--- src/rtl/addsub_serial_pkg.sv ---
// Shared definitions for the chunk-serial signed adder/subtractor:
// operation encodings, FSM state type and the signed-overflow helper.
package addsub_pkg;

    localparam logic OP_ADD = 1'b0;
    localparam logic OP_SUB = 1'b1;

    typedef enum logic [1:0] {
        IDLE = 2'd0,
        RUN  = 2'd1,
        DONE = 2'd2
    } state_t;

    // Two's-complement overflow: operands agree in sign but the result does not.
    function automatic logic signed_ovf(input logic sign_x, input logic sign_y, input logic sign_r);
        return (sign_x == sign_y) && (sign_r != sign_x);
    endfunction

endpackage

--- src/rtl/addsub_serial_add_chunk.sv ---
// Combinational CHUNK-bit ripple-carry adder slice used once per cycle
// by addsub_serial.
module add_chunk #(
    parameter int CHUNK = 4
) (
    input  logic [CHUNK-1:0] i_x,
    input  logic [CHUNK-1:0] i_y,
    input  logic             i_ci,
    output logic [CHUNK-1:0] o_r,
    output logic             o_co
);

    // Ripple the carry bit by bit through the slice.
    always_comb begin
        logic v_c;
        v_c = i_ci;
        o_r = '0;
        for (int i = 0; i < CHUNK; i++) begin
            o_r[i] = i_x[i] ^ i_y[i] ^ v_c;
            v_c    = (i_x[i] & i_y[i]) | (v_c & (i_x[i] ^ i_y[i]));
        end
        o_co = v_c;
    end

endmodule

--- src/rtl/addsub_serial.sv ---
// Chunk-serial signed adder/subtractor. Operands are latched on acceptance
// (y pre-inverted for subtract), then summed CHUNK bits per cycle LSB first
// with the inter-chunk carry held in a register. Result is held under
// valid/ready backpressure.
// Optional feature macro: ADDSUB_SERIAL_SAT_EN (saturate r on signed overflow).
import addsub_pkg::*;

module addsub_serial #(
    parameter int W     = 16,
    parameter int CHUNK = 4
) (
    input  logic         clk,
    input  logic         rst,
    input  logic         in_valid,
    output logic         in_ready,
    input  logic         op,
    input  logic         ci,
    input  logic [W-1:0] x,
    input  logic [W-1:0] y,
    output logic         out_valid,
    input  logic         out_ready,
    output logic [W-1:0] r,
    output logic         co,
    output logic         of
);

    localparam int N  = W / CHUNK;
    localparam int CW = (N > 1) ? $clog2(N) : 1;
    localparam int IW = $clog2(W);
    localparam logic [CW-1:0] LAST_CNT = CW'(N - 1);

    state_t          r_state;
    state_t          w_state_next;
    logic [CW-1:0]   r_cnt;
    logic [W-1:0]    r_x;
    logic [W-1:0]    r_yy;
    logic [W-1:0]    r_res;
    logic            r_carry;
    logic            r_co;
    logic            r_of;
    logic            r_out_valid;

    logic            w_accept;
    logic            w_last;
    logic [IW-1:0]   w_base;
    logic [CHUNK-1:0] w_x_chunk;
    logic [CHUNK-1:0] w_y_chunk;
    logic [CHUNK-1:0] w_sum;
    logic            w_co;
    logic [W-1:0]    w_res_next;
    logic [W-1:0]    w_res_final;
    logic            w_of;

    assign in_ready  = (r_state == IDLE);
    assign out_valid = r_out_valid;
    assign r         = r_res;
    assign co        = r_co;
    assign of        = r_of;

    assign w_accept  = in_valid && (r_state == IDLE);
    assign w_last    = (r_state == RUN) && (r_cnt == LAST_CNT);
    assign w_base    = IW'(int'(r_cnt) * CHUNK);
    assign w_x_chunk = r_x[w_base +: CHUNK];
    assign w_y_chunk = r_yy[w_base +: CHUNK];

    add_chunk #(.CHUNK(CHUNK)) u_add_chunk (
        .i_x  (w_x_chunk),
        .i_y  (w_y_chunk),
        .i_ci (r_carry),
        .o_r  (w_sum),
        .o_co (w_co)
    );

    // Merge the freshly computed chunk into the partial result and derive overflow/saturation.
    always_comb begin
        w_res_next = r_res;
        w_res_next[w_base +: CHUNK] = w_sum;
        w_of = signed_ovf(r_x[W-1], r_yy[W-1], w_res_next[W-1]);
`ifdef ADDSUB_SERIAL_SAT_EN
        if (w_of) begin
            if (r_x[W-1]) begin
                w_res_final = {1'b1, {(W-1){1'b0}}};
            end else begin
                w_res_final = {1'b0, {(W-1){1'b1}}};
            end
        end else begin
            w_res_final = w_res_next;
        end
`else
        w_res_final = w_res_next;
`endif
    end

    // Next-state logic: IDLE -> RUN on accept, RUN -> DONE after the last chunk, DONE -> IDLE on handshake.
    always_comb begin
        w_state_next = r_state;
        case (r_state)
            IDLE: begin
                if (w_accept) begin
                    w_state_next = RUN;
                end else begin
                    w_state_next = IDLE;
                end
            end
            RUN: begin
                if (r_cnt == LAST_CNT) begin
                    w_state_next = DONE;
                end else begin
                    w_state_next = RUN;
                end
            end
            DONE: begin
                if (out_ready) begin
                    w_state_next = IDLE;
                end else begin
                    w_state_next = DONE;
                end
            end
            default: begin
                w_state_next = IDLE;
            end
        endcase
    end

    // State register with synchronous reset.
    always_ff @(posedge clk) begin
        if (rst) begin
            r_state <= IDLE;
        end else begin
            r_state <= w_state_next;
        end
    end

    // Operand latch, per-chunk accumulation, flags and output-valid handling.
    always_ff @(posedge clk) begin
        if (rst) begin
            r_cnt       <= '0;
            r_x         <= '0;
            r_yy        <= '0;
            r_res       <= '0;
            r_carry     <= 1'b0;
            r_co        <= 1'b0;
            r_of        <= 1'b0;
            r_out_valid <= 1'b0;
        end else begin
            case (r_state)
                IDLE: begin
                    if (w_accept) begin
                        r_x     <= x;
                        r_yy    <= y ^ {W{op}};
                        r_carry <= ci ^ op;
                        r_cnt   <= '0;
                        r_res   <= '0;
                    end else begin
                        r_cnt   <= r_cnt;
                    end
                end
                RUN: begin
                    r_carry <= w_co;
                    if (w_last) begin
                        r_res       <= w_res_final;
                        r_co        <= w_co;
                        r_of        <= w_of;
                        r_out_valid <= 1'b1;
                        r_cnt       <= '0;
                    end else begin
                        r_res <= w_res_next;
                        r_cnt <= r_cnt + CW'(1);
                    end
                end
                DONE: begin
                    if (out_ready) begin
                        r_out_valid <= 1'b0;
                    end else begin
                        r_out_valid <= 1'b1;
                    end
                end
                default: begin
                    r_out_valid <= 1'b0;
                end
            endcase
        end
    end

endmodule
--- config.mk ---
export PLATFORM = ihp-sg13g2
export DESIGN_NAME = addsub_serial
export DESIGN_NICKNAME = d
export VERILOG_FILES = /design/src/rtl/addsub_serial_pkg.sv /design/src/rtl/addsub_serial_add_chunk.sv /design/src/rtl/addsub_serial.sv
export SDC_FILE = /design/constraint.sdc
export NUM_CORES = 1
export LEC_CHECK = 0
export BUFFER_PORTS_ARGS = -buffer_cell sg13g2_buf_2
export CORE_AREA = 18 18 115 118
export DETAILED_ROUTE_END_ITERATION = 16
export DIE_AREA = 0 0 133 136
export GPL_ROUTABILITY_DRIVEN = 0
export GPL_TIMING_DRIVEN = 0
export PLACE_DENSITY = 0.84
export SLEW_MARGIN = 20
export SYNTH_ARGS = -nofsm -noshare
export SYNTH_HDL_FRONTEND = slang
export SYNTH_SLANG_ARGS = --single-unit
--- constraint.sdc ---
create_clock -name clk -period 2.1 [get_ports clk]
set_input_delay 0.105 -clock clk [delete_from_list [all_inputs] [get_ports clk]]
set_output_delay 0.105 -clock clk [all_outputs]
set_load 0.01 [all_outputs]
# After elaboration in Yosys (flattened, before gate mapping)
# Cells that the tools add are included.
# word_totals
reg_bits,56
input_bits,38
out_inout_bits,20
elab_cells,69
# classes
addsub,2
n_eq_ne,7
shift,4
muxes,15
bitwise,23
reduce_logical,9
# ops
op,n
$pmux W16 S2,1
$shiftx A16 B5 Y4,2
$bwmux W16,1
$mux W16,1
$shift A4 B6 Y16 const A,1
$shiftx A4 B6 Y16,1
$xor A16 B16 Y16,1
$xor A1 B1 Y1,9
$and A1 B1 Y1,8
$mux W2,4
$reduce_and A2 Y1,4
$neg A4 Y6,1
$pmux W2 S3,1
$eq A2 B2 Y1 const B,2
$mux W1,4
$or A1 B1 Y1,4
$pmux W2 S2,1
$logic_and A1 B1 Y1,3
$pmux W1 S3,1
$add A2 B1 Y2 const B,1
$eq A2 B1 Y1 const B,1
$logic_not A2 Y1,1
$ne A2 B1 Y1 const B,1
$ne A2 B2 Y1 const B,1
5 further kinds,5

# Logic depth before layout (Yosys ltp)
# logic_depth
depth_word,13
mapped_depth,8

# Cells and area by module
# From an unflattened synthesis, not the netlist that was laid out.
# hier_totals
hier_cells,309
area_unflattened_um2,5294.3
# modules_own_cells
mod,n_inst,cells_per_inst,area_each_um2
addsub_serial,1,287,5054.9
add_chunk,1,22,239.5

# Least setup slack after synthesis
# Ideal clock, no wire load.
# synth_timing
path_kind,register to register
from,register r_cnt[0]
to,register r_of (netlist: of)
setup_time_ns,0.124
t_arrival_ns,1.171
required_ns,1.976
slack_ns,0.805
stages_incl_launch_ff,9
path_buffers,2
synth_period_minus_slack_ns,1.295
path_cell_list,dfrbpq_1 -> buf_16 -> buf_16 -> mux4_1 -> a22oi_1 -> nand2_1 -> a21o_1 -> nor4_2 -> nor3_2
# synth_between
elab_chain_len,13
elab_cells_between_ends,28
# synth_rtl
element,line_no,text
from (decl),addsub_serial.sv:34,logic [CW-1:0] r_cnt;
from (signal assigned),addsub_serial.sv:155,r_cnt <= r_cnt;
from (signal assigned),addsub_serial.sv:168,r_cnt <= r_cnt + CW'(1);
$shiftx A16 B5 Y4 (on tied branches),"addsub_serial.sv:63, addsub_serial.sv:64",
$xor A1 B1 Y1,"addsub_serial_add_chunk.sv:19, addsub_serial_add_chunk.sv:20",
$and A1 B1 Y1,addsub_serial_add_chunk.sv:20,v_c = (i_x[i] & i_y[i]) | (v_c & (i_x[i] ^ i_y[i]));
$or A1 B1 Y1,addsub_serial_add_chunk.sv:20,
$and A1 B1 Y1,addsub_serial_add_chunk.sv:20,
$or A1 B1 Y1,addsub_serial_add_chunk.sv:20,
$and A1 B1 Y1,addsub_serial_add_chunk.sv:20,
$or A1 B1 Y1,addsub_serial_add_chunk.sv:20,
$xor A1 B1 Y1,addsub_serial_add_chunk.sv:19,o_r[i] = i_x[i] ^ i_y[i] ^ v_c;
$shiftx A4 B6 Y16,addsub_serial.sv:77,w_res_next[w_base +: CHUNK] = w_sum;
$bwmux W16,addsub_serial.sv:77,
$ne A1 B1 Y1,addsub_serial_pkg.sv:16,return (sign_x == sign_y) && (sign_r != sign_x);
$logic_and A1 B1 Y1,addsub_serial_pkg.sv:16,
to (signal assigned),addsub_serial.sv:163,r_of <= w_of;
to (decl),addsub_serial.sv:40,logic r_of;
# Several ways; a longest one is shown, not always the timed one.
# A chain may end at the register's enable or synchronous reset.

# Final worst setup path
# layout_timing
from,register r_cnt[0]
to,register r_res[15] (netlist: r[15])
# layout_between
elab_chain_len,12
elab_cells_between_ends,24
# layout_rtl
element,line_no,text
$shiftx A16 B5 Y4 (on tied branches),"addsub_serial.sv:63, addsub_serial.sv:64",
$xor A1 B1 Y1,"addsub_serial_add_chunk.sv:19, addsub_serial_add_chunk.sv:20",
$and A1 B1 Y1,addsub_serial_add_chunk.sv:20,
$or A1 B1 Y1,addsub_serial_add_chunk.sv:20,
$and A1 B1 Y1,addsub_serial_add_chunk.sv:20,
$or A1 B1 Y1,addsub_serial_add_chunk.sv:20,
$and A1 B1 Y1,addsub_serial_add_chunk.sv:20,
$or A1 B1 Y1,addsub_serial_add_chunk.sv:20,
$xor A1 B1 Y1,addsub_serial_add_chunk.sv:19,
$shiftx A4 B6 Y16,addsub_serial.sv:77,
$bwmux W16 (*),addsub_serial.sv:77,
$pmux W16 S2 (*),addsub_serial.sv:146,case (r_state)
to (signal assigned),addsub_serial.sv:161,r_res <= w_res_final;
to (signal assigned),addsub_serial.sv:167,r_res <= w_res_next;
to (decl),addsub_serial.sv:37,logic [W-1:0] r_res;
# Mark *: on every way between the ends. The rest lies on a longest branch, timed or not.

==> results.toml <==
[pwr]
power.leakage_uw = 0.212
power.density_nw_per_um2 = 329
ir_drop_mv = 4.03

[setup_path]
cpPeakStageDelay_ps = 340
criticalPathCategory = "register to register"
start_kind = "register"
end_kind = "register"
cp_slowest_cell = "mux4_1"
cpMostUsedCell = "buf_16"
path_delay_family = "compound AO/OA/AOI/OAI gates"
critPathBufInv = 3
crit_chain = "buf_16, buf_16, buf_1, mux4_1, nor2_1, nor3_1, a21o_1, o21ai_1, a21oi_1"
crit_fanout = 8
cp.required_ps = 2220
reg2reg_slack_ps = 430
crit_arrival_ps = 1780

[drt]
wl_metal3_mm = 4.38
dr_total_vias = 2559
drt_iter0_drc = 180
vias_per_cell = 5.61
drt-total-wl_mm = 10.5
first_pass_iters = 4
antenna_left = 0
wl_metal4_um = 563
wl_metal2_mm = 5.59
route.detailed.drc = 0
wl_per_cell_um = 23.1

[timing]
fmax_ghz = 0.599
slew_violations = 0
timing.final.crit_share_pct = 79.5
drv_fanout = 0
hold_viol = 0
grt_setup_unrepaired = "no"
finalSetupViolCount = 0
min_period_ps = 1670
finClkSkew_ps = 5.44
fin_setup_tns_ps = 0
max_slew_margin_pct = 87.5
tightest_slew_ps = 314

[layout]
fin_area_um2 = 6580
antenna_cells = 0
drive_gt1_share_pct = 15.4
area_growth_pct = 21.2
final_nets = 496

[synth]
synth_area_leaders = "dfrbpq_1, nand2_1, a21oi_1"
synth_common_cells = "dfrbpq_1, nand2_1, nor2_1"
synth_cells = 320
yosys_warnings = 1
synth_ff_type = "dfrbpq_1"
synthesis.area_um2 = 5430
ys_types = 27
yosysMostFrequentCell = "dfrbpq_1"
synth.largest_area_cell = "dfrbpq_1"
synth_area_per_cell_um2 = 17.0
synth_top_cell_area_share_pct = 50.6
seq_area_frac_synth_pct = 50.6
ys_seq_elements = 56

[clocking]
holdBufCountCts = 0
postCtsResizedCells = 0
htreeDepth = 3
post_cts.repair.setup_buffers = 0
worstSkewPairLatency_ps = 230
clock-sinks = 56
cts_inserted_buffers = 9
cts-root-buf = "buf_4"
clk_path_buf_depth = 2
cts_tree = "done"
clk_pin_slew_worst_paths_ps = 50

[global_route]
antenna_found_initial = 0
grt_pass1_vias = 2636
overflow = 0
grt_pass1_wl_mm = 16.6
track_usage_pct = 8.48
grt_max_degree = 9

[place]
portBuffers = 55
place_area_um2 = 6450
dp.final_hpwl_mm = 8.62

[outcome]
status = "completed"

[flow_run]
cap_violations = 0

[die]
io_pins = 58
core-area_um2 = 9480
tap_cells = 0
rows = 26
die_h_um = 136
start_util_pct = 57.2
chipWidth_um = 133
dieArea_um2 = 18100

[hold_path]
hold_class = "input port to register"
==> report_power, final <==
part           internal (uW)  switching (uW)
combinational            118             154
sequential              1500            20.9
clock                    158             210
total                   1780             385
==> logic make-up (layout without fill, tap and decap cells) <==
kind of cell / count (synthesis) / after routing / share of synthesized area [%]
simple gates: 145 / 145 / 22.1
compound gates: 59 / 59 / 10.2
flops: 56 / 56 / 50.6
buf+inv: 27 / 108 / 4.88
xor+xnor: 24 / 24 / 6.42
mux: 8 / 8 / 5.62
other cells: 1 / 56 / 0.134
==> cells in the final DEF, fill, tap and decap left out, drive strengths merged, types with 3 or more instances in the layout <==
master	Yosys	layout
nand2	47	47
o21ai	17	17
inv	5	5
and3	3	3
a21oi	36	36
xor2	20	20
mux4	8	8
nand3	18	18
and2	8	8
buf	22	103
dfrbpq	56	56
xnor2	4	4
nor3	22	22
tiehi	1	56
nor2	40	40
a21o	3	3
==> worst min-delay path: stages <==
cell     delay (ps)
buf_2            60
nand2_1          30
a21oi_1          50
==> routing by layer <==
layer   global-route usage [%]  vias up  share of wire, %
Metal1                       -     1359                 -
Metal2                    23.8     1126                53
Metal3                    11.8       74                42
Metal4                       0        0               5.3
Metal5                       0        -                 0
==> metrics by stage <==
| stage | hold WS [ps] | cells | util, % | setup WS, ps | total power (uW) |
|---|---|---|---|---|---|
| 6_report | 41.0 | 456 | 69.4 | 431 | 2170 |
| 3_3_place_gp | 277 | 430 | 66.7 | 656 | 1790 |
| 3_5_place_dp | 282 | 447 | 68.0 | 457 | 1810 |
| 4_1_cts | 27.5 | 456 | 69.4 | 442 | 2180 |
| 5_1_grt | 4.72 | 456 | 69.4 | 310 | 2260 |
| 2_1_floorplan | 211 | 375 | - | 805 | 1720 |
==> layout make-up <==
type                            count  area (um^2)
Clock buffer                        9          131
Inverter                            5         27.2
Multi-Input combinational cell    236         2410
Buffer                             22          238
Fill cell                         469         2900
Sequential cell                    56         2740
Timing Repair Buffer               72          622
Tie cell                           56          406
==> state kept, by name, indices dropped and copies added (netlist names) <==
name / cells
of: 1
r_yy: 16
co: 1
r_carry: 1
out_valid: 1
r_x: 16
r: 16
r_state: 2
r_cnt: 2
==> path summary, 6_finish.rpt <==
check                              start      to  cells after the start
worst min-delay path                x[1]  r_x[1]                      3
worst min register to register    r_x[1]  r_x[1]                      2
worst max-delay path            r_cnt[0]   r[15]                      9
worst max register to register  r_cnt[0]   r[15]                      9
Note: power is estimated with default switching activity, not from simulation.
